Note: the PDK is modified. The flow below ran on ASAP7 with modified .lib files, in which the cells' delays, pin capacitances and power were randomly rescaled. The results are therefore not those of the original ASAP7. The other PDK files (.lef, .gds, wire RC) are unchanged.

--- src/rtl/user_proj_counter_array.sv ---
// Bank of NUM_CH Wishbone-programmable counters with LA pause, IO toggles and a shared irq.
// Latency: registered Wishbone ack and read data one cycle after the request; done/io_out on the match edge, irq one cycle later.
// Backpressure: the slave never stalls; at most one ack every two cycles, and the master holds stb until ack.
//
// Ports: wb_clk_i/wb_rst_i (async active-high), wbs_* Wishbone classic slave,
//        la_data_in/la_oenb (per-channel pause on bit 32+ch), la_data_out (channel 0 COUNT),
//        io_in (unused), io_out (per-channel terminal-count toggle), io_oeb, irq[0] (done & ie).
// Optional feature macro: USER_PROJ_CNT_PRESCALE_EN adds a global 8-bit PRESCALE register at 0xF0.
module user_proj_counter_array #(
    parameter int          NUM_CH    = 4,
    parameter int          CNT_W     = 16,
    parameter logic [31:0] BASE_ADDR = 32'h3000_0000
) (
    input  logic         wb_clk_i,
    input  logic         wb_rst_i,
    input  logic         wbs_cyc_i,
    input  logic         wbs_stb_i,
    input  logic         wbs_we_i,
    input  logic [3:0]   wbs_sel_i,
    input  logic [31:0]  wbs_adr_i,
    input  logic [31:0]  wbs_dat_i,
    output logic         wbs_ack_o,
    output logic [31:0]  wbs_dat_o,
    input  logic [127:0] la_data_in,
    input  logic [127:0] la_oenb,
    output logic [127:0] la_data_out,
    input  logic [37:0]  io_in,
    output logic [37:0]  io_out,
    output logic [37:0]  io_oeb,
    output logic [2:0]   irq
);

    localparam logic [37:0] OEB_VAL = ~((38'd1 << NUM_CH) - 38'd1);

    logic       req;
    logic       wr;
    logic [3:0] ch_sel;
    logic [1:0] reg_sel;
    logic       tick;
    logic       unused_inputs;

    // Slot 15 is never a channel, so 16-entry views let ch_sel index directly;
    // entries at or above NUM_CH are tied to zero and therefore read back 0.
    logic [15:0]            en_vec;
    logic [15:0]            os_vec;
    logic [15:0]            ie_vec;
    logic [15:0]            done_vec;
    logic [15:0][CNT_W-1:0] cnt_vec;
    logic [15:0][CNT_W-1:0] lim_vec;
    logic [NUM_CH-1:0]      tog_vec;
    logic [NUM_CH-1:0]      pause;
    logic [31:0]            rdata;

    assign req     = wbs_cyc_i & wbs_stb_i & (wbs_adr_i[31:8] == BASE_ADDR[31:8]) & ~wbs_ack_o;
    assign wr      = req & wbs_we_i;
    assign ch_sel  = wbs_adr_i[7:4];
    assign reg_sel = wbs_adr_i[3:2];
    assign pause   = ~la_oenb[32 +: NUM_CH] & la_data_in[32 +: NUM_CH];

    assign unused_inputs = &{1'b0, io_in, la_data_in, la_oenb};

    // Byte-lane merge of write data into an existing CNT_W-bit register.
    function automatic logic [CNT_W-1:0] merge_bytes(input logic [CNT_W-1:0] old_val);
        logic [31:0] w;
        w = 32'(old_val);
        for (int b = 0; b < 4; b++) begin
            if (wbs_sel_i[b]) w[8*b +: 8] = wbs_dat_i[8*b +: 8];
        end
        return w[CNT_W-1:0];
    endfunction

    for (genvar i = 0; i < 16; i++) begin : g_ch
        if (i < NUM_CH) begin : g_live
            logic [CNT_W-1:0] cnt_q;
            logic [CNT_W-1:0] lim_q;
            logic             en_q, os_q, ie_q, done_q, tog_q;
            logic             wr_ch, adv, match;

            assign wr_ch = wr & (ch_sel == 4'(i));
            assign adv   = en_q & ~pause[i] & tick;
            assign match = (cnt_q == lim_q);

            // Later assignments win: Wishbone writes to COUNT/CTRL override the
            // counter update, and a match-set of done overrides a same-cycle W1C.
            always_ff @(posedge wb_clk_i or posedge wb_rst_i) begin
                if (wb_rst_i) begin
                    cnt_q  <= '0;
                    lim_q  <= '1;
                    en_q   <= 1'b0;
                    os_q   <= 1'b0;
                    ie_q   <= 1'b0;
                    done_q <= 1'b0;
                    tog_q  <= 1'b0;
                end else begin
                    if (wr_ch && reg_sel == 2'd3 && wbs_sel_i[0] && wbs_dat_i[0]) done_q <= 1'b0;
                    if (adv) begin
                        if (match) begin
                            done_q <= 1'b1;
                            tog_q  <= ~tog_q;
                            if (os_q) en_q  <= 1'b0;
                            else      cnt_q <= '0;
                        end else begin
                            cnt_q <= cnt_q + CNT_W'(1);
                        end
                    end
                    if (wr_ch && reg_sel == 2'd0 && wbs_sel_i[0]) begin
                        en_q <= wbs_dat_i[0];
                        os_q <= wbs_dat_i[1];
                        ie_q <= wbs_dat_i[2];
                    end
                    if (wr_ch && reg_sel == 2'd1) cnt_q <= merge_bytes(cnt_q);
                    if (wr_ch && reg_sel == 2'd2) lim_q <= merge_bytes(lim_q);
                end
            end

            assign en_vec[i]   = en_q;
            assign os_vec[i]   = os_q;
            assign ie_vec[i]   = ie_q;
            assign done_vec[i] = done_q;
            assign cnt_vec[i]  = cnt_q;
            assign lim_vec[i]  = lim_q;
            assign tog_vec[i]  = tog_q;
        end else begin : g_pad
            assign en_vec[i]   = 1'b0;
            assign os_vec[i]   = 1'b0;
            assign ie_vec[i]   = 1'b0;
            assign done_vec[i] = 1'b0;
            assign cnt_vec[i]  = '0;
            assign lim_vec[i]  = '0;
        end
    end

`ifdef USER_PROJ_CNT_PRESCALE_EN
    logic [7:0] prescale_q;
    logic [7:0] div_q;

    assign tick = (div_q == prescale_q);

    always_ff @(posedge wb_clk_i or posedge wb_rst_i) begin
        if (wb_rst_i) begin
            prescale_q <= 8'd0;
            div_q      <= 8'd0;
        end else if (wr && wbs_adr_i[7:0] == 8'hF0 && wbs_sel_i[0]) begin
            prescale_q <= wbs_dat_i[7:0];
            div_q      <= 8'd0;
        end else begin
            div_q <= tick ? 8'd0 : div_q + 8'd1;
        end
    end
`else
    assign tick = 1'b1;
`endif

    always_comb begin
        rdata = '0;
        if (wbs_adr_i[7:0] == 8'hF0) begin
`ifdef USER_PROJ_CNT_PRESCALE_EN
            rdata = {24'd0, prescale_q};
`endif
        end else begin
            case (reg_sel)
                2'd0:    rdata = {29'd0, ie_vec[ch_sel], os_vec[ch_sel], en_vec[ch_sel]};
                2'd1:    rdata = 32'(cnt_vec[ch_sel]);
                2'd2:    rdata = 32'(lim_vec[ch_sel]);
                default: rdata = {31'd0, done_vec[ch_sel]};
            endcase
        end
    end

    always_ff @(posedge wb_clk_i or posedge wb_rst_i) begin
        if (wb_rst_i) begin
            wbs_ack_o <= 1'b0;
            wbs_dat_o <= 32'd0;
            irq       <= 3'd0;
        end else begin
            wbs_ack_o <= req;
            wbs_dat_o <= (req & ~wbs_we_i) ? rdata : 32'd0;
            irq       <= {2'b00, |(done_vec & ie_vec)};
        end
    end

    assign la_data_out = 128'(cnt_vec[0]);
    assign io_out      = 38'(tog_vec);
    assign io_oeb      = OEB_VAL;

endmodule

--- config.mk ---
export PLATFORM = asap7
export DESIGN_NAME = user_proj_counter_array
export DESIGN_NICKNAME = d
export VERILOG_FILES = /design/src/rtl/user_proj_counter_array.sv
export SDC_FILE = /design/constraint.sdc
export NUM_CORES = 1
export LEC_CHECK = 0
export ABC_AREA = 1
export BC_NLDM_LIB_FILES = /design/modified/asap7sc7p5t_AO_RVT_FF_nldm_211120.lib /design/modified/asap7sc7p5t_INVBUF_RVT_FF_nldm_220122.lib /design/modified/asap7sc7p5t_OA_RVT_FF_nldm_211120.lib /design/modified/asap7sc7p5t_SIMPLE_RVT_FF_nldm_211120.lib /design/modified/asap7sc7p5t_SEQ_RVT_FF_nldm_220123.lib
export BUFFER_PORTS_ARGS = -buffer_cell BUFx2_ASAP7_75t_R
export CORE_ASPECT_RATIO = 2
export CORE_MARGIN = 1.2
export CORE_UTILIZATION = 30
export CORNER = BC
export DETAILED_ROUTE_END_ITERATION = 8
export GPL_TIMING_DRIVEN = 0
export PLACE_DENSITY = 0.64
export SYNTH_ARGS = -nofsm -noshare
export SYNTH_HDL_FRONTEND = slang
export SYNTH_SLANG_ARGS = --single-unit
--- constraint.sdc ---
# times in ps, capacitances in fF
create_clock -name wb_clk_i -period 890 [get_ports wb_clk_i]
set_clock_uncertainty 20 [all_clocks]
set_input_delay 178 -clock wb_clk_i [delete_from_list [all_inputs] [get_ports wb_clk_i]]
set_output_delay 178 -clock wb_clk_i [all_outputs]
set_load 2 [all_outputs]
--- asap7_excerpts/config.mk ---
# Some lines of asap7/config.mk
# The design's config.mk overrides what is set with ?=.
export DONT_USE_CELLS          = *x1p*_ASAP7* *xp*_ASAP7*
export DONT_USE_CELLS          += SDF* ICG*
export MIN_ROUTING_LAYER       ?= M2
export MIN_CLK_ROUTING_LAYER   ?= M4
export MAX_ROUTING_LAYER       ?= M7
--- asap7_excerpts/tech.lef ---
# Some lines of asap7/lef/asap7_tech_1x_201209.lef
LAYER M2
  TYPE ROUTING ;
  DIRECTION HORIZONTAL ;
  WIDTH 0.018 ;
  PITCH 0.045 0.036 ;
END M2
LAYER M3
  TYPE ROUTING ;
  DIRECTION VERTICAL ;
  PITCH 0.036 ;
  WIDTH 0.018 ;
END M3
LAYER M4
  TYPE ROUTING ;
  DIRECTION HORIZONTAL ;
  PITCH 0.048 ;
  WIDTH 0.024 ;
END M4
LAYER M5
  TYPE ROUTING ;
  DIRECTION VERTICAL ;
  PITCH 0.048 ;
  WIDTH 0.024 ;
END M5
LAYER M6
  TYPE ROUTING ;
  DIRECTION HORIZONTAL ;
  PITCH 0.064 ;
  WIDTH 0.032 ;
END M6
LAYER M7
  TYPE ROUTING ;
  DIRECTION VERTICAL ;
  PITCH 0.064 ;
  WIDTH 0.032 ;
  TYPE ROUTING ;
  DIRECTION VERTICAL ;
END M7
# Some lines of asap7/lef/asap7sc7p5t_28_R_1x_220121a.lef
SITE asap7sc7p5t
  CLASS CORE ;
  SIZE 0.054 BY 0.270 ;
END asap7sc7p5t
--- asap7_excerpts/setRC.tcl ---
# Some lines of asap7/setRC.tcl
# Resistance in kohm and capacitance in fF, per um of wire. Final timing uses extracted values instead.
set_layer_rc -layer M2 -resistance 4.62311E-02 -capacitance 1.84542E-01
set_layer_rc -layer M3 -resistance 3.63251E-02 -capacitance 1.53955E-01
set_layer_rc -layer M4 -resistance 2.03083E-02 -capacitance 1.89434E-01
set_layer_rc -layer M5 -resistance 1.93005E-02 -capacitance 1.71593E-01
set_layer_rc -layer M6 -resistance 1.18619E-02 -capacitance 1.76146E-01
set_layer_rc -layer M7 -resistance 1.25311E-02 -capacitance 1.47030E-01
set_wire_rc -signal -resistance 3.23151E-02 -capacitance 1.73323E-01
set_wire_rc -clock -resistance 5.13971E-02 -capacitance 1.44549E-01
--- asap7_excerpts/modified/cells.lib ---
/* modified .lib: these are not the original PDK's values */
/* Excerpt of the modified library that the flow read. Cells: for some kinds of gate, the type with
   the most instances after synthesis (run 1). Some cells of the worst setup path after layout (run
   1) are included. Delay tables are given for some arcs of that path, cut to the rows and columns
   near its slews and loads. The other tables are samples, cut to their first index points. Units
   and nominal conditions, the same in each file, are given once. Other cells, attributes and tables
   are omitted. */
/* /design/modified/asap7sc7p5t_AO_RVT_FF_nldm_211120.lib (modified) */
library (asap7sc7p5t_AO_RVT_FF_nldm_211120) {
  delay_model : table_lookup;
  capacitive_load_unit (1,ff);
  leakage_power_unit : "1pW";
  time_unit : "1ps";
  voltage_unit : "1V";
  input_threshold_pct_fall : 50;
  input_threshold_pct_rise : 50;
  nom_voltage : 0.77;
  output_threshold_pct_fall : 50;
  output_threshold_pct_rise : 50;
  slew_lower_threshold_pct_fall : 10;
  slew_lower_threshold_pct_rise : 10;
  slew_upper_threshold_pct_fall : 90;
  slew_upper_threshold_pct_rise : 90;
  lu_table_template (delay_template_7x7_x1) {
    variable_1 : input_net_transition;
    variable_2 : total_output_net_capacitance;
  }
  cell (AO21x1_ASAP7_75t_R) {
    area : 0.08748;
    leakage_power () {
      value : 211.599;
    }
    pin (Y) {
      direction : output;
      function : "(A1 * A2) + (B)";
      max_capacitance : 46.08;
      timing () {
        related_pin : "A1";
        timing_sense : positive_unate;
        timing_type : combinational;
        cell_rise (delay_template_7x7_x1) {
          index_1 ("5, 10, 20");
          index_2 ("0.72, 1.44, 2.88");
          values ( \
            "15.1358, 17.928, 22.9293", \
            "16.2135, 19.0103, 24.0049", \
            "17.9979, 20.8458, 25.8936" \
          );
        }
      }
    }
    pin (A1) {
      direction : input;
      capacitance : 0.576607;
    }
    pin (A2) {
      direction : input;
      capacitance : 0.589781;
    }
    pin (B) {
      direction : input;
      capacitance : 0.590051;
    }
  }
}
/* /design/modified/asap7sc7p5t_INVBUF_RVT_FF_nldm_220122.lib (modified) */
library (asap7sc7p5t_INVBUF_RVT_FF_nldm_211120) {
  lu_table_template (delay_template_7x7_x1) {
    variable_1 : input_net_transition;
    variable_2 : total_output_net_capacitance;
  }
  power_lut_template (power_template_7x7_x1) {
    variable_1 : input_transition_time;
    variable_2 : total_output_net_capacitance;
  }
  cell (BUFx2_ASAP7_75t_R) {
    area : 0.0729;
    leakage_power () {
      value : 150.473;
    }
    pin (Y) {
      direction : output;
      function : "A";
      max_capacitance : 92.16;
      timing () {
        related_pin : "A";
        timing_sense : positive_unate;
        timing_type : combinational;
        cell_rise (delay_template_7x7_x1) {
          index_1 ("20, 40, 80");
          index_2 ("2.88, 5.76");
          values ( \
            "30.8463, 37.3545", \
            "36.8626, 43.3922", \
            "44.6814, 51.3637" \
          );
        }
      }
      internal_power () {
        related_pin : "A";
        rise_power (power_template_7x7_x1) {
          index_1 ("5, 10, 20");
          index_2 ("1.44, 2.88");
          values ( \
            "0.218548, 0.228521", \
            "0.212006, 0.220691", \
            "0.206452, 0.212519" \
          );
        }
      }
    }
    pin (A) {
      direction : input;
      capacitance : 0.611665;
    }
  }
  cell (INVx1_ASAP7_75t_R) {
    area : 0.04374;
    leakage_power () {
      value : 44.6842;
    }
    pin (Y) {
      direction : output;
      function : "!A";
      max_capacitance : 46.08;
      timing () {
        related_pin : "A";
        timing_sense : negative_unate;
        timing_type : combinational;
        cell_rise (delay_template_7x7_x1) {
          index_1 ("20, 40, 80, 160");
          index_2 ("2.88, 5.76, 11.52");
          values ( \
            "22.9862, 33.8594, 55.3577", \
            "30.6602, 43.7703, 65.6094", \
            "41.2712, 58.9207, 85.3617", \
            "55.8539, 79.9364, 115.253" \
          );
        }
      }
    }
    pin (A) {
      direction : input;
      capacitance : 0.546973;
    }
  }
}
/* /design/modified/asap7sc7p5t_OA_RVT_FF_nldm_211120.lib (modified) */
library (asap7sc7p5t_OA_RVT_FF_nldm_211120) {
  lu_table_template (delay_template_7x7_x1) {
    variable_1 : input_net_transition;
    variable_2 : total_output_net_capacitance;
  }
  power_lut_template (power_template_7x7_x1) {
    variable_1 : input_transition_time;
    variable_2 : total_output_net_capacitance;
  }
  cell (OAI21x1_ASAP7_75t_R) {
    area : 0.11664;
    leakage_power () {
      value : 249.083;
    }
    pin (Y) {
      direction : output;
      function : "(!A1 * !A2) + (!B)";
      max_capacitance : 46.08;
      timing () {
        related_pin : "A1";
        timing_sense : negative_unate;
        timing_type : combinational;
        cell_rise (delay_template_7x7_x1) {
          index_1 ("5, 10");
          index_2 ("0.72, 1.44, 2.88");
          values ( \
            "6.55673, 8.20443, 11.3924", \
            "7.85139, 9.47324, 12.671" \
          );
        }
      }
      internal_power () {
        related_pin : "B";
        when : "(!A1 * A2)";
        rise_power (power_template_7x7_x1) {
          index_1 ("5, 10, 20");
          index_2 ("0.72, 1.44, 2.88");
          values ( \
            "0.407981, 0.41587, 0.426842", \
            "0.39853, 0.40329, 0.413348", \
            "0.398643, 0.402255, 0.406019" \
          );
        }
      }
    }
    pin (A1) {
      direction : input;
      capacitance : 1.15247;
    }
    pin (A2) {
      direction : input;
      capacitance : 1.0034;
    }
    pin (B) {
      direction : input;
      capacitance : 1.28237;
    }
  }
}
/* /design/modified/asap7sc7p5t_SIMPLE_RVT_FF_nldm_211120.lib (modified) */
library (asap7sc7p5t_SIMPLE_RVT_FF_nldm_250407) {
  lu_table_template (delay_template_7x7) {
    variable_1 : input_net_transition;
    variable_2 : total_output_net_capacitance;
  }
  cell (AND2x2_ASAP7_75t_R) {
    area : 0.08748;
    cell_leakage_power : 116.065;
    leakage_power () {
      value : 116.065;
    }
    pin (Y) {
      direction : output;
      function : "(A * B)";
      max_capacitance : 92.16;
      timing () {
        related_pin : "A";
        timing_sense : positive_unate;
        timing_type : combinational;
        cell_rise (delay_template_7x7) {
          index_1 ("5, 10, 20");
          index_2 ("1.44, 2.88, 5.76");
          values ( \
            "14.5132, 16.9983, 21.2851", \
            "15.4819, 17.9646, 22.2458", \
            "17.2108, 19.7066, 24.0005" \
          );
        }
      }
    }
    pin (A) {
      direction : input;
      capacitance : 0.593803;
    }
    pin (B) {
      direction : input;
      capacitance : 0.605862;
    }
  }
  cell (NAND2x1_ASAP7_75t_R) {
    area : 0.08748;
    cell_leakage_power : 113.916;
    leakage_power () {
      value : 113.916;
    }
    pin (Y) {
      direction : output;
      function : "(!A) + (!B)";
      max_capacitance : 46.08;
      timing () {
        related_pin : "A";
        timing_sense : negative_unate;
        timing_type : combinational;
        cell_rise (delay_template_7x7) {
          index_1 ("5, 10");
          index_2 ("0.72, 1.44, 2.88");
          values ( \
            "11.3998, 14.3431, 20.0645", \
            "13.8092, 16.7701, 22.5304" \
          );
        }
      }
    }
    pin (A) {
      direction : input;
      capacitance : 1.01424;
    }
    pin (B) {
      direction : input;
      capacitance : 1.01572;
    }
  }
  cell (NOR2x1_ASAP7_75t_R) {
    area : 0.08748;
    cell_leakage_power : 61.011;
    leakage_power () {
      value : 61.011;
    }
    pin (Y) {
      direction : output;
      function : "(!A * !B)";
      max_capacitance : 46.08;
      timing () {
        related_pin : "A";
        timing_sense : negative_unate;
        timing_type : combinational;
        cell_rise (delay_template_7x7) {
          index_1 ("5, 10, 20");
          index_2 ("0.72, 1.44");
          values ( \
            "9.47291, 12.1103", \
            "11.1745, 13.896", \
            "13.3666, 16.6115" \
          );
        }
      }
    }
    pin (A) {
      direction : input;
      capacitance : 1.26375;
    }
    pin (B) {
      direction : input;
      capacitance : 1.28086;
    }
  }
  cell (OR2x2_ASAP7_75t_R) {
    area : 0.08748;
    cell_leakage_power : 132.431;
    leakage_power () {
      value : 132.431;
    }
    pin (Y) {
      direction : output;
      function : "(A) + (B)";
      max_capacitance : 92.16;
      timing () {
        related_pin : "A";
        timing_sense : positive_unate;
        timing_type : combinational;
        cell_rise (delay_template_7x7) {
          index_1 ("5, 10, 20");
          index_2 ("1.44, 2.88");
          values ( \
            "16.7119, 19.4676", \
            "18.5379, 21.2865", \
            "21.9795, 24.7279" \
          );
        }
      }
    }
    pin (A) {
      direction : input;
      capacitance : 0.568378;
    }
    pin (B) {
      direction : input;
      capacitance : 0.566322;
    }
  }
  cell (TIEHIx1_ASAP7_75t_R) {
    area : 0.04374;
    cell_leakage_power : 1.86807;
    leakage_power () {
      value : 1.86807;
    }
    pin (H) {
      direction : output;
      function : "1";
    }
  }
  cell (XNOR2x2_ASAP7_75t_R) {
    area : 0.16038;
    cell_leakage_power : 191.413;
    leakage_power () {
      value : 191.413;
    }
    pin (Y) {
      direction : output;
      function : "(A * B) + (!A * !B)";
      max_capacitance : 92.16;
      timing () {
        related_pin : "A";
        timing_sense : non_unate;
        timing_type : combinational;
        cell_rise (delay_template_7x7) {
          index_1 ("5, 10, 20");
          index_2 ("1.44, 2.88, 5.76");
          values ( \
            "26.7485, 29.6735, 34.9248", \
            "28.239, 31.1709, 36.417", \
            "30.8476, 33.7758, 39.0354" \
          );
        }
      }
    }
    pin (A) {
      direction : input;
      capacitance : 1.02813;
    }
    pin (B) {
      direction : input;
      capacitance : 0.963623;
    }
  }
}
/* /design/modified/asap7sc7p5t_SEQ_RVT_FF_nldm_220123.lib (modified) */
library (asap7sc7p5t_SEQ_RVT_FF_nldm_220123) {
  lu_table_template (delay_template_7x7) {
    variable_1 : input_net_transition;
    variable_2 : total_output_net_capacitance;
  }
  power_lut_template (passive_power_template_7x1) {
    variable_1 : input_transition_time;
  }
  cell (DFFASRHQNx1_ASAP7_75t_R) {
    area : 0.37908;
    leakage_power () {
      value : 329.861;
    }
    pin (QN) {
      direction : output;
      function : "IQN";
      max_capacitance : 46.08;
      timing () {
        related_pin : "CLK";
        timing_sense : non_unate;
        timing_type : rising_edge;
        cell_fall (delay_template_7x7) {
          index_1 ("10, 20, 40");
          index_2 ("2.88, 5.76, 11.52");
          values ( \
            "70.9929, 85.1496, 107.986", \
            "75.1157, 89.2731, 112.106", \
            "81.1979, 95.3668, 118.214" \
          );
        }
      }
    }
    pin (CLK) {
      direction : input;
      capacitance : 0.4629;
      internal_power () {
        when : "(!D * !RESETN * !SETN * !QN)";
        rise_power (passive_power_template_7x1) {
          index_1 ("5, 10");
          values ( \
            "0.311085, 0.306584" \
          );
        }
      }
    }
    pin (D) {
      direction : input;
      capacitance : 0.573555;
    }
    pin (RESETN) {
      direction : input;
      capacitance : 0.738676;
    }
    pin (SETN) {
      direction : input;
      capacitance : 1.0713;
    }
    ff (IQN,IQNN) {
      clear : "!SETN";
      clocked_on : "CLK";
      next_state : "!D";
      preset : "!RESETN";
    }
  }
}
The following results are with the modified .lib, not the original.
The excerpt's cells in the synthesized netlist (run 1)
{"cell_type": "BUFx2", "n": 233, "area_um2": 16.986}
{"cell_type": "OAI21x1", "n": 231, "area_um2": 26.944}
{"cell_type": "INVx1", "n": 197, "area_um2": 8.617}
{"cell_type": "DFFASRHQNx1", "n": 166, "area_um2": 62.927}
{"cell_type": "AND2x2", "n": 141, "area_um2": 12.335}
{"cell_type": "NAND2x1", "n": 80, "area_um2": 6.998}
{"cell_type": "NOR2x1", "n": 71, "area_um2": 6.211}
{"cell_type": "XNOR2x2", "n": 45, "area_um2": 7.217}
{"cell_type": "AO21x1", "n": 35, "area_um2": 3.062}
{"cell_type": "OR2x2", "n": 10, "area_um2": 0.875}
{"cell_type": "TIEHIx1", "n": 1, "area_um2": 0.044}
{"cell_type": "other types (27)", "n": 371, "area_um2": 47.604}
{"cell_type": "total", "n": 1581, "area_um2": 199.819}

Cell delays on the worst setup path of the routed design (run 1)
Loads are pin plus wire capacitance. Wire resistance can move a delay away from a plain table lookup.
{"block": "layout_launch", "path_type": "reg2out", "launch_clock_arrival_ps": 106.1}
{"cell_type": "DFFASRHQNx1", "pins": "CLK -> QN", "edges": "rise -> fall", "wire_delay_in_ps": 0.0, "in_slew_ps": 17.6, "fanout": 5, "load_cap_fF": 5.23, "arc_delay_ps": 85.5}
{"cell_type": "INVx1", "pins": "A -> Y", "edges": "fall -> rise", "wire_delay_in_ps": 0.4, "in_slew_ps": 58.3, "fanout": 4, "load_cap_fF": 4.60, "arc_delay_ps": 44.4}
{"cell_type": "BUFx2", "pins": "A -> Y", "edges": "rise -> rise", "wire_delay_in_ps": 0.4, "in_slew_ps": 59.7, "fanout": 1, "load_cap_fF": 3.33, "arc_delay_ps": 41.4}
{"block": "layout_capture", "arrival_time_ps": 279.1, "t_required_ps": 692.0, "path_slack_ps": 412.9}

The following results are with the modified .lib, not the original.
==> results of run 1 <==
routing by layer:
metal | vias up | track usage (%) | wire (um)
M7 | - | 0.2191 | 31
M5 | 10 | 4.083 | 388
M2 | 8082 | 14.80 | 1718
M1 | 5490 | - | -
M3 | 1016 | 20.97 | 3298
M6 | 6 | 0 | 1
M4 | 191 | 2.838 | 567
metrics by stage:
step / worst slack [ps] / hold WS, ps / power, mW / utilization [%] / cells
after floorplan: 328.1 / 32.67 / 0.9219 / - / 1947
after detailed placement: 405.3 / 36.16 / 1.060 / 35.20 / 2315
after global routing: 405.6 / 38.04 / 1.439 / 36.33 / 2346
after global placement: 166.4 / 35.30 / 1.052 / 35.04 / 2312
after CTS: 411.8 / 36.52 / 1.398 / 36.33 / 2346
final: 412.9 / 36.36 / 1.400 / 36.33 / 2346
synthesized netlist by cell type, types with 5 or more instances:
cell         instances  area, um^2
AOI21x1             30       3.499
OAI22x1              9       1.312
NOR2x2               5      0.7290
AND4x1              19       1.939
OA21x2               6      0.6124
BUFx3               13       1.137
XNOR2x2             45       7.217
BUFx6f              22       3.208
XOR2x2              41       6.576
NAND2x2             28       4.082
BUFx2              233       16.99
AO21x1              35       3.062
AO221x1             13       1.895
XNOR2x1              6       1.050
OR2x2               10      0.8748
OAI21x1            231       26.94
DFFASRHQNx1        166       62.93
INVx1              197       8.617
AND2x2             141       12.33
BUFx12f              8       2.100
OA22x2              45       6.561
AOI22x1             13       1.895
NOR2x1              71       6.211
AND3x1              84       7.348
NAND2x1             80       6.998
registers in the layout, indices dropped and copies added (netlist names), 4 cells and up:
register	cells
g_ch.g_live.cnt_q	64
g_ch.g_live.done_q	4
g_ch.g_live.en_q	4
g_ch.g_live.ie_q	4
g_ch.g_live.lim_q	64
g_ch.g_live.os_q	4
g_ch.g_live.tog_q	4
wbs_dat_o	16
logic make-up (layout without fill, tap and decap cells):
group	Yosys count	after routing	share of synthesized area, %
simple gates	450	450	21.01
compound gates	389	389	23.55
xor+xnor	93	93	7.516
buf+inv	481	612	16.39
other cells	2	368	0.04378
flops	166	166	31.49
area by class of cell:
type / instances / area [um^2] / area share (%)
multi-input combinational: 932 / 104.1 / 43.51
sequential: 166 / 62.93 / 26.31
buffer: 280 / 23.90 / 9.991
tie: 368 / 16.10 / 6.730
inverter: 201 / 8.908 / 3.725
timing repair buffer: 100 / 8.034 / 3.359
tap: 268 / 7.815 / 3.268
clock buffer: 22 / 6.415 / 2.682
clock inverter: 9 / 1.021 / 0.4267
power by group through the flow:
stage               combinational [mW]  sequential (mW)  clock (mW)
global placement                 0.730            0.322           0
detailed placement               0.738            0.322           0
global route                     0.769            0.319       0.352
CTS                              0.739            0.316       0.343
floorplan                        0.618            0.304           0
finish                           0.742            0.316       0.342
path summary, 6_finish.rpt:
kind                                         start                        to  slack, ps  depth (start not counted)
hold / removal                 g_ch[2].g_live.en_q       g_ch[2].g_live.en_q         36                          1
setup reg to reg           g_ch[1].g_live.cnt_q[0]  g_ch[1].g_live.cnt_q[15]        496                         10
hold reg to reg                g_ch[2].g_live.en_q       g_ch[2].g_live.en_q         36                          1
min in group asynchronous                 wb_rst_i              wbs_dat_o[9]         60                          2
max in group asynchronous                 wb_rst_i   g_ch[1].g_live.lim_q[8]        562                          4
setup / recovery           g_ch[0].g_live.cnt_q[6]            la_data_out[6]        413                          2
==> impl_metrics.toml, run 1 <==
[outcome]
outcome = "completed"

[timing]
timing.fmax_mhz = 2096
fin_crit_sh_pct = 53.61
fin_tns_setup_ps = 0
rsz0062_at_grt = "no"
hold_viol_final = 0
final_max_slew_viol_count = 0
relSlewSlack_pct = 51.90
tightest_slew_ps = 153.9
fin_crit_ps = 477.1
setup_violations = 0

[global_routing]
overflow = 0
track_usage_pct = 8.893
grt_pass1_vias = 14151
grt_pass1_wl_um = 8586
grt_max_degree = 54

[synth]
ys_async_sr_fraction_pct = 100.0
ys_seq_area_share_pct = 31.49
synth.yosys.warnings = 1
syn_avg_cell_area_um2 = 0.1264
ys_ff_latch = 166
synthesis.area_um2 = 199.8
syn_inst = 1581
ys_types = 38
ys.flop_type = "DFFASRHQNx1"

[route]
vias = 14795
firstDrtPassIters = 4
drc = 0
drt-initial-drc-count = 293
antenna_left = 0
postRouteWirelength_um = 6005
via_per_inst = 6.306
wl_per_cell_um = 2.560

[placement]
hpwl_um = 4987
gp_congestion = 0.6090
numPortBuffers = 97
place_area_um2 = 231.7

[power_and_ir_drop]
power.internal_uw = 769.8
p_switching_uw = 629.4
switching_share_pct = 44.98
power_frac_seq_pct = 22.6
ir_drop_uv = 2952
power_leakage_nw = 256.1
clockPowerShare_pct = 24.4
p_per_area_nw_per_um2 = 5851
power_frac_comb_pct = 53.0

[setup_path]
crit_path_top_delay_cell = "DFFASRHQNx1"
worst_setup_path_start_kind = "register"
crit_path_end_kind = "output port"
required_ps = 692
cp_max_fo = 5
path_class = "reg2out"
crit_chain = "INVx1, BUFx2"
worstPathArrival_ps = 279
crit_buf_inv = 2
cpLargestDelayFamily = "buffers and inverters"
slowest_delay_ps = 85

[clock_network]
numCtsBuffers = 17
clk_pin_slew_ps = 18
post_cts_resized = 0
clockBufferDepth = 2
cts_hold_buffers = 0
numClockSinks = 166
clk_latency_ps = 109
cts_max_level = 4
cts_tree = "done"
post-cts-setup-buffers = 0
cts_root_buffer = "BUFx8"

[finish]
drive_gt1_share_pct = 36.09
syn_to_final_growth_pct = 19.69
final_common_cell = "BUFx2"
fillerInstances = 3219
final_cell_mix = "BUFx2 (330), OAI21x1 (231), TIEHIx1 (200)"
nets = 2433
n_antenna_cell = 0
fin_area_um2 = 239.2

[floorplan]
start_util_pct = 30.35
fp-row-count = 134
die_h_um = 38.90
die-area_um2 = 803.2
pin_count = 607
coreArea_um2 = 658.4
die_x_um = 20.65

[flow_run]
maxCapViolations = 0

[hold_path]
hold_path_class = "reg2reg"
Power figures use the tool's default switching activity.
==> run 2: changes to the inputs <==
--- a/config.mk
+++ b/config.mk
@@ -14,7 +14,7 @@
 export CORNER = BC
 export DETAILED_ROUTE_END_ITERATION = 8
 export GPL_TIMING_DRIVEN = 0
-export PLACE_DENSITY = 0.64
+export PLACE_DENSITY = 0.62
 export SYNTH_ARGS = -nofsm -noshare
 export SYNTH_HDL_FRONTEND = slang
 export SYNTH_SLANG_ARGS = --single-unit
==> constraint.sdc (replaced) <==
# times in ps, capacitances in fF
create_clock -name wb_clk_i -period 440 [get_ports wb_clk_i]
set_clock_uncertainty 20 [all_clocks]
set_input_delay 88 -clock wb_clk_i [delete_from_list [all_inputs] [get_ports wb_clk_i]]
set_output_delay 88 -clock wb_clk_i [all_outputs]
set_load 2 [all_outputs]
The following results are with the modified .lib, not the original.
==> run 2 against run 1 <==
Against the previous run: utilization increased by 0.086 points; cell area rose by 0.24%; via count shrank 0.17%; register-to-register slack worse by 430 ps; wire length grew 0.77%; combinational power up 98%; flip-flop and latch count stayed put; cell count up 0.72%; non-clock buffer count up 17; worst setup slack got worse by 370 ps; die area unchanged; highest routed layer is now M5; clock-buffer cell count did not move.
==> impl_metrics.toml, run 2 (same netlist as run 1, synthesis figures left out) <==
[outcome]
outcome = "completed"

[floorplan]
die-area_um2 = 803.2
die_x_um = 20.65
coreArea_um2 = 658.4
pin_count = 607
start_util_pct = 30.35
die_h_um = 38.90
fp-row-count = 134

[setup_path]
crit_chain = "INVx1, BUFx2"
required_ps = 332
cp_max_fo = 5
slowest_delay_ps = 92
r2r_slack_ps = 63
crit_path_top_delay_cell = "DFFASRHQNx1"
worstPathArrival_ps = 285
path_class = "reg2out"
crit_path_end_kind = "output port"
worst_setup_path_start_kind = "register"

[timing]
relSlewSlack_pct = 40.73
rsz0062_at_grt = "no"
setup_violations = 0
fin_crit_sh_pct = 89.33
fin_crit_ps = 393.0
hold_viol_final = 0
whs_ps = 6.417
tightest_slew_ps = 189.7
final_max_slew_viol_count = 0
timing.fmax_mhz = 2544

[power_and_ir_drop]
clockPowerShare_pct = 24.2
power_frac_seq_pct = 22.9
p_per_area_nw_per_um2 = 11590
switching_share_pct = 44.30
power_leakage_nw = 256.6
p_switching_mw = 1.231
power_frac_comb_pct = 52.9
ir_drop_uv = 4099
finalPower_mw = 2.779
power.internal_mw = 1.548

[placement]
hpwl_um = 5020
gp_congestion = 0.5952
numPortBuffers = 97

[finish]
n_antenna_cell = 0
drive_gt1_share_pct = 36.42
syn_to_final_growth_pct = 19.98
reg_top3 = "g_ch.g_live.cnt_q (64), g_ch.g_live.lim_q (64), wbs_dat_o (16)"
fin_util_pct = 36.41
nets = 2450
final_cell_mix = "BUFx2 (348), OAI21x1 (231), INVx1 (200), TIEHIx1 (200), TIELOx1 (168)"
final_common_cell = "BUFx2"

[clock_network]
cts_tree = "done"
numCtsBuffers = 17
post_cts_resized = 0
cts_max_level = 4
clk_pin_slew_ps = 18
numClockSinks = 166
clk_latency_ps = 104
cts_root_buffer = "BUFx8"
clockBufferDepth = 2

[route]
drt-initial-drc-count = 209
via_per_inst = 6.251
drc = 0
wl_per_cell_um = 2.561
firstDrtPassIters = 4
postRouteWirelength_um = 6051
vias = 14770
antenna_left = 0
wl_m3_um = 3417
drt-m2-wl_um = 1878
wl_m4_um = 500

[hold_path]
hold_path_class = "in2reg"

[global_routing]
grt_pass1_vias = 13790
track_usage_pct = 8.946
grt_pass1_wl_um = 8656
overflow = 0
grt_max_degree = 66

[flow_run]
maxCapViolations = 0
run 2: cell types whose count changed in the layout (fill, tap and decap cells not counted), sizes merged:
cell	before	now
INV	209	210
CKINVDC	1	0
BUF	402	419
run 2: layout make-up:
cell class	count	area, um^2
Buffer	280	23.90
Tap cell	268	7.815
Fill cell	3288	418.7
Tie cell	368	16.10
Sequential cell	166	62.93
Multi-Input combinational cell	932	104.1
Clock buffer	22	6.386
Inverter	201	8.923
Clock inverter	9	0.6124
Timing Repair Buffer	117	9.025
run 2: worst max-delay path: cells and delay by family, from the launching register on:
family / cells / cell delay (ps)
buf+inv: 2 / 89
flops: 1 / 92
run 2: path summary, 6_finish.rpt:
check,cells after the start,from,endpoint
max in group asynchronous,6,wb_rst_i,g_ch[0].g_live.lim_q[2]
worst min register to register,1,g_ch[3].g_live.en_q,g_ch[3].g_live.en_q
worst max register to register,10,g_ch[0].g_live.cnt_q[7],g_ch[0].g_live.cnt_q[2]
worst max-delay path,2,g_ch[0].g_live.cnt_q[6],la_data_out[6]
min in group asynchronous,4,wb_rst_i,g_ch[3].g_live.tog_q
worst min-delay path,4,wbs_cyc_i,wbs_ack_o
run 2: through the flow:
stage / setup TNS, ps / setup WS, ps / instances / instance area [um^2]
floorplan: 0 / 86.52 / 1947 / 215.9
global placement: -1908 / -43.44 / 2312 / 230.7
detailed placement: 0 / 58.84 / 2314 / 231.4
CTS: 0 / 39.55 / 2363 / 239.7
global route: 0 / 36.87 / 2363 / 239.7
finish: 0 / 46.97 / 2363 / 239.7
run 2: repair_timing:
item | CTS | global route
hold buffers | 18 | 0
hold endpoints to repair | 63 | 0
setup buffers | 0 | 0
setup endpoints to repair | 0 | 0
run 2: per-layer routing:
layer | share of wire [%] | vias to the layer above | GRT usage [%]
M3 | 56 | 938 | 21.49
M7 | 0 | - | 0
M6 | 0 | 0 | 0
M5 | 4.2 | 0 | 3.041
M1 | - | 5520 | -
M2 | 31 | 8211 | 15.83
M4 | 8.3 | 101 | 2.521
run 2: power groups by stage:
stage	Clock, mW	Combinational, mW	Sequential [mW]
finish	0.672	1.47	0.637
detailed placement	0	1.46	0.649
global route	0.696	1.53	0.644
global placement	0	1.44	0.648
CTS	0.680	1.46	0.637
floorplan	0	1.25	0.614
==> run 3: changes to the inputs <==
--- a/config.mk
+++ b/config.mk
@@ -14,7 +14,7 @@
 export CORNER = BC
 export DETAILED_ROUTE_END_ITERATION = 8
 export GPL_TIMING_DRIVEN = 0
-export PLACE_DENSITY = 0.62
+export PLACE_DENSITY_LB_ADDON = 0.1
 export SYNTH_ARGS = -nofsm -noshare
 export SYNTH_HDL_FRONTEND = slang
 export SYNTH_SLANG_ARGS = --single-unit
The following results are with the modified .lib, not the original.
==> run 3 against run 2 <==
Against the previous run: clock power is 13% higher; register-to-register slack better by 11 ps; power up 2.9%; global-route usage is 0.54 points higher; critical path depth is the same; clock-buffer cell count stayed put; non-clock buffer count increased by 3; flip-flop and latch count stayed put; cell area rose by 0.88%; first-iteration DRC count is 10% higher; die area unchanged; combinational power is essentially flat.
==> impl_metrics.toml, run 3 (same netlist as run 1, synthesis figures left out) <==
[outcome]
outcome = "completed"

[timing]
rsz0062_at_grt = "no"
setup_violations = 0
fin_crit_ps = 398.5
relSlewSlack_pct = 41.97
final_max_slew_viol_count = 0
fin_crit_sh_pct = 90.58
tightest_slew_ps = 185.7
hold_viol_final = 0
timing.fmax_mhz = 2509

[power_and_ir_drop]
power.internal_mw = 1.600
switching_share_pct = 44.02
power_frac_seq_pct = 22.1
clockPowerShare_pct = 26.5
power_frac_comb_pct = 51.4
p_switching_mw = 1.258
p_per_area_nw_per_um2 = 11820
ir_drop_uv = 4236
finalPower_mw = 2.858
power_leakage_nw = 258.7

[route]
antenna_left = 0
firstDrtPassIters = 4
vias = 14525
via_per_inst = 6.136
postRouteWirelength_um = 6369
drc = 0
wl_per_cell_um = 2.691
drt-initial-drc-count = 230

[clock_network]
clockBufferDepth = 2
clk_pin_slew_ps = 20
cts_tree = "done"
cts_max_level = 4
post-cts-setup-buffers = 0
post_cts_resized = 0
numClockSinks = 166
numCtsBuffers = 17
clk_latency_ps = 110
cts_hold_buffers = 21
cts_root_buffer = "BUFx8"

[setup_path]
path_class = "reg2out"
slowest_delay_ps = 87
worstPathArrival_ps = 291
crit_path_end_kind = "output port"
crit_chain = "INVx1, BUFx2"
cp_max_fo = 5
worst_setup_path_start_kind = "register"
crit_buf_inv = 2
cpLargestDelayFamily = "buffers and inverters"
crit_path_top_delay_cell = "DFFASRHQNx1"
required_ps = 332

[global_routing]
grt_pass1_vias = 13566
grt_max_degree = 65
grt_pass1_wl_um = 8978
overflow = 0
track_usage_pct = 9.486

[finish]
fillerInstances = 3414
finalNonFillerCells = 2367
reg_top3 = "g_ch.g_live.cnt_q (64), g_ch.g_live.lim_q (64), wbs_dat_o (16)"
final_common_cell = "BUFx2"
n_antenna_cell = 0
fin_util_pct = 36.73
drive_gt1_share_pct = 36.73
nets = 2453
final_cell_mix = "BUFx2 (351), OAI21x1 (231), TIEHIx1 (200)"
syn_to_final_growth_pct = 21.04

[floorplan]
coreArea_um2 = 658.4
fp-row-count = 134
start_util_pct = 30.35
pin_count = 607
die-area_um2 = 803.2
die_h_um = 38.90
die_x_um = 20.65

[hold_path]
hold_path_class = "in2reg"

[placement]
dp_cells = 2314
gp_congestion = 0.5777
hpwl_um = 5289
numPortBuffers = 97

[flow_run]
maxCapViolations = 0
-- run 3: layer usage --
metal	global-route usage [%]	part of all wire [%]	vias up	wire length, um
M1	-	-	5530	-
M2	17.40	33	8238	2106
M3	23.22	58	684	3700
M4	2.526	6.7	73	429
M5	2.108	2.1	0	133
M6	0	0	0	0
M7	0	0	-	0
-- run 3: worst paths after layout --
kind                                             to                     from  slack (ps)  depth (start not counted)
setup / recovery                     la_data_out[6]  g_ch[0].g_live.cnt_q[6]          41                          2
hold / removal                            wbs_ack_o            wbs_adr_i[17]           8                          4
setup reg to reg            g_ch[0].g_live.cnt_q[1]  g_ch[0].g_live.cnt_q[7]          74                         10
hold reg to reg                 g_ch[0].g_live.en_q      g_ch[0].g_live.en_q          37                          1
max in group asynchronous   g_ch[0].g_live.lim_q[8]                 wb_rst_i         164                          6
min in group asynchronous  g_ch[2].g_live.cnt_q[15]                 wb_rst_i          15                          4
-- run 3: area by class of cell --
class / count / area [um^2] / share of cell area, %
multi-input cells: 932 / 104.1 / 43.02
flip-flops and latches: 166 / 62.93 / 26.02
plain buffers: 280 / 23.90 / 9.881
tie cells: 368 / 16.10 / 6.655
repair buffers: 120 / 9.244 / 3.822
inverters: 201 / 8.923 / 3.689
well taps: 268 / 7.815 / 3.231
clock buffers: 22 / 6.911 / 2.857
clock inverters: 10 / 1.983 / 0.8199
-- run 3: per-stage QoR --
step | setup TNS (ps) | cell area (um^2) | worst slack [ps] | hold WS (ps)
floorplan | 0 | 215.9 | 86.52 | 32.67
global route | 0 | 241.9 | 31.71 | 8.250
detailed placement | 0 | 231.4 | 50.45 | 36.28
global placement | -3143 | 230.7 | -61.10 | 36.59
finish | 0 | 241.9 | 41.46 | 7.938
CTS | 0 | 241.9 | 37.30 | 4.393
-- run 3: worst register-to-register path, stage by stage (launching register included) --
cell,delay [ps]
DFFASRHQNx1,95
XNOR2x2,45
OAI21x1,6
NOR2x1,19
NAND2x2,24
NOR2x2,23
AOI21x1,36
BUFx6f,43
AND2x2,18
OAI21x1,7
OAI21x1,6
-- run 3: power groups by stage --
stage                     Clock (mW)  Sequential (mW)  Combinational (mW)
final                          0.758            0.631                1.47
after global routing           0.787            0.641                1.54
after CTS                      0.770            0.634                1.48
after detailed placement           0            0.646                1.47
after global placement             0            0.647                1.47
after floorplan                    0            0.614                1.25
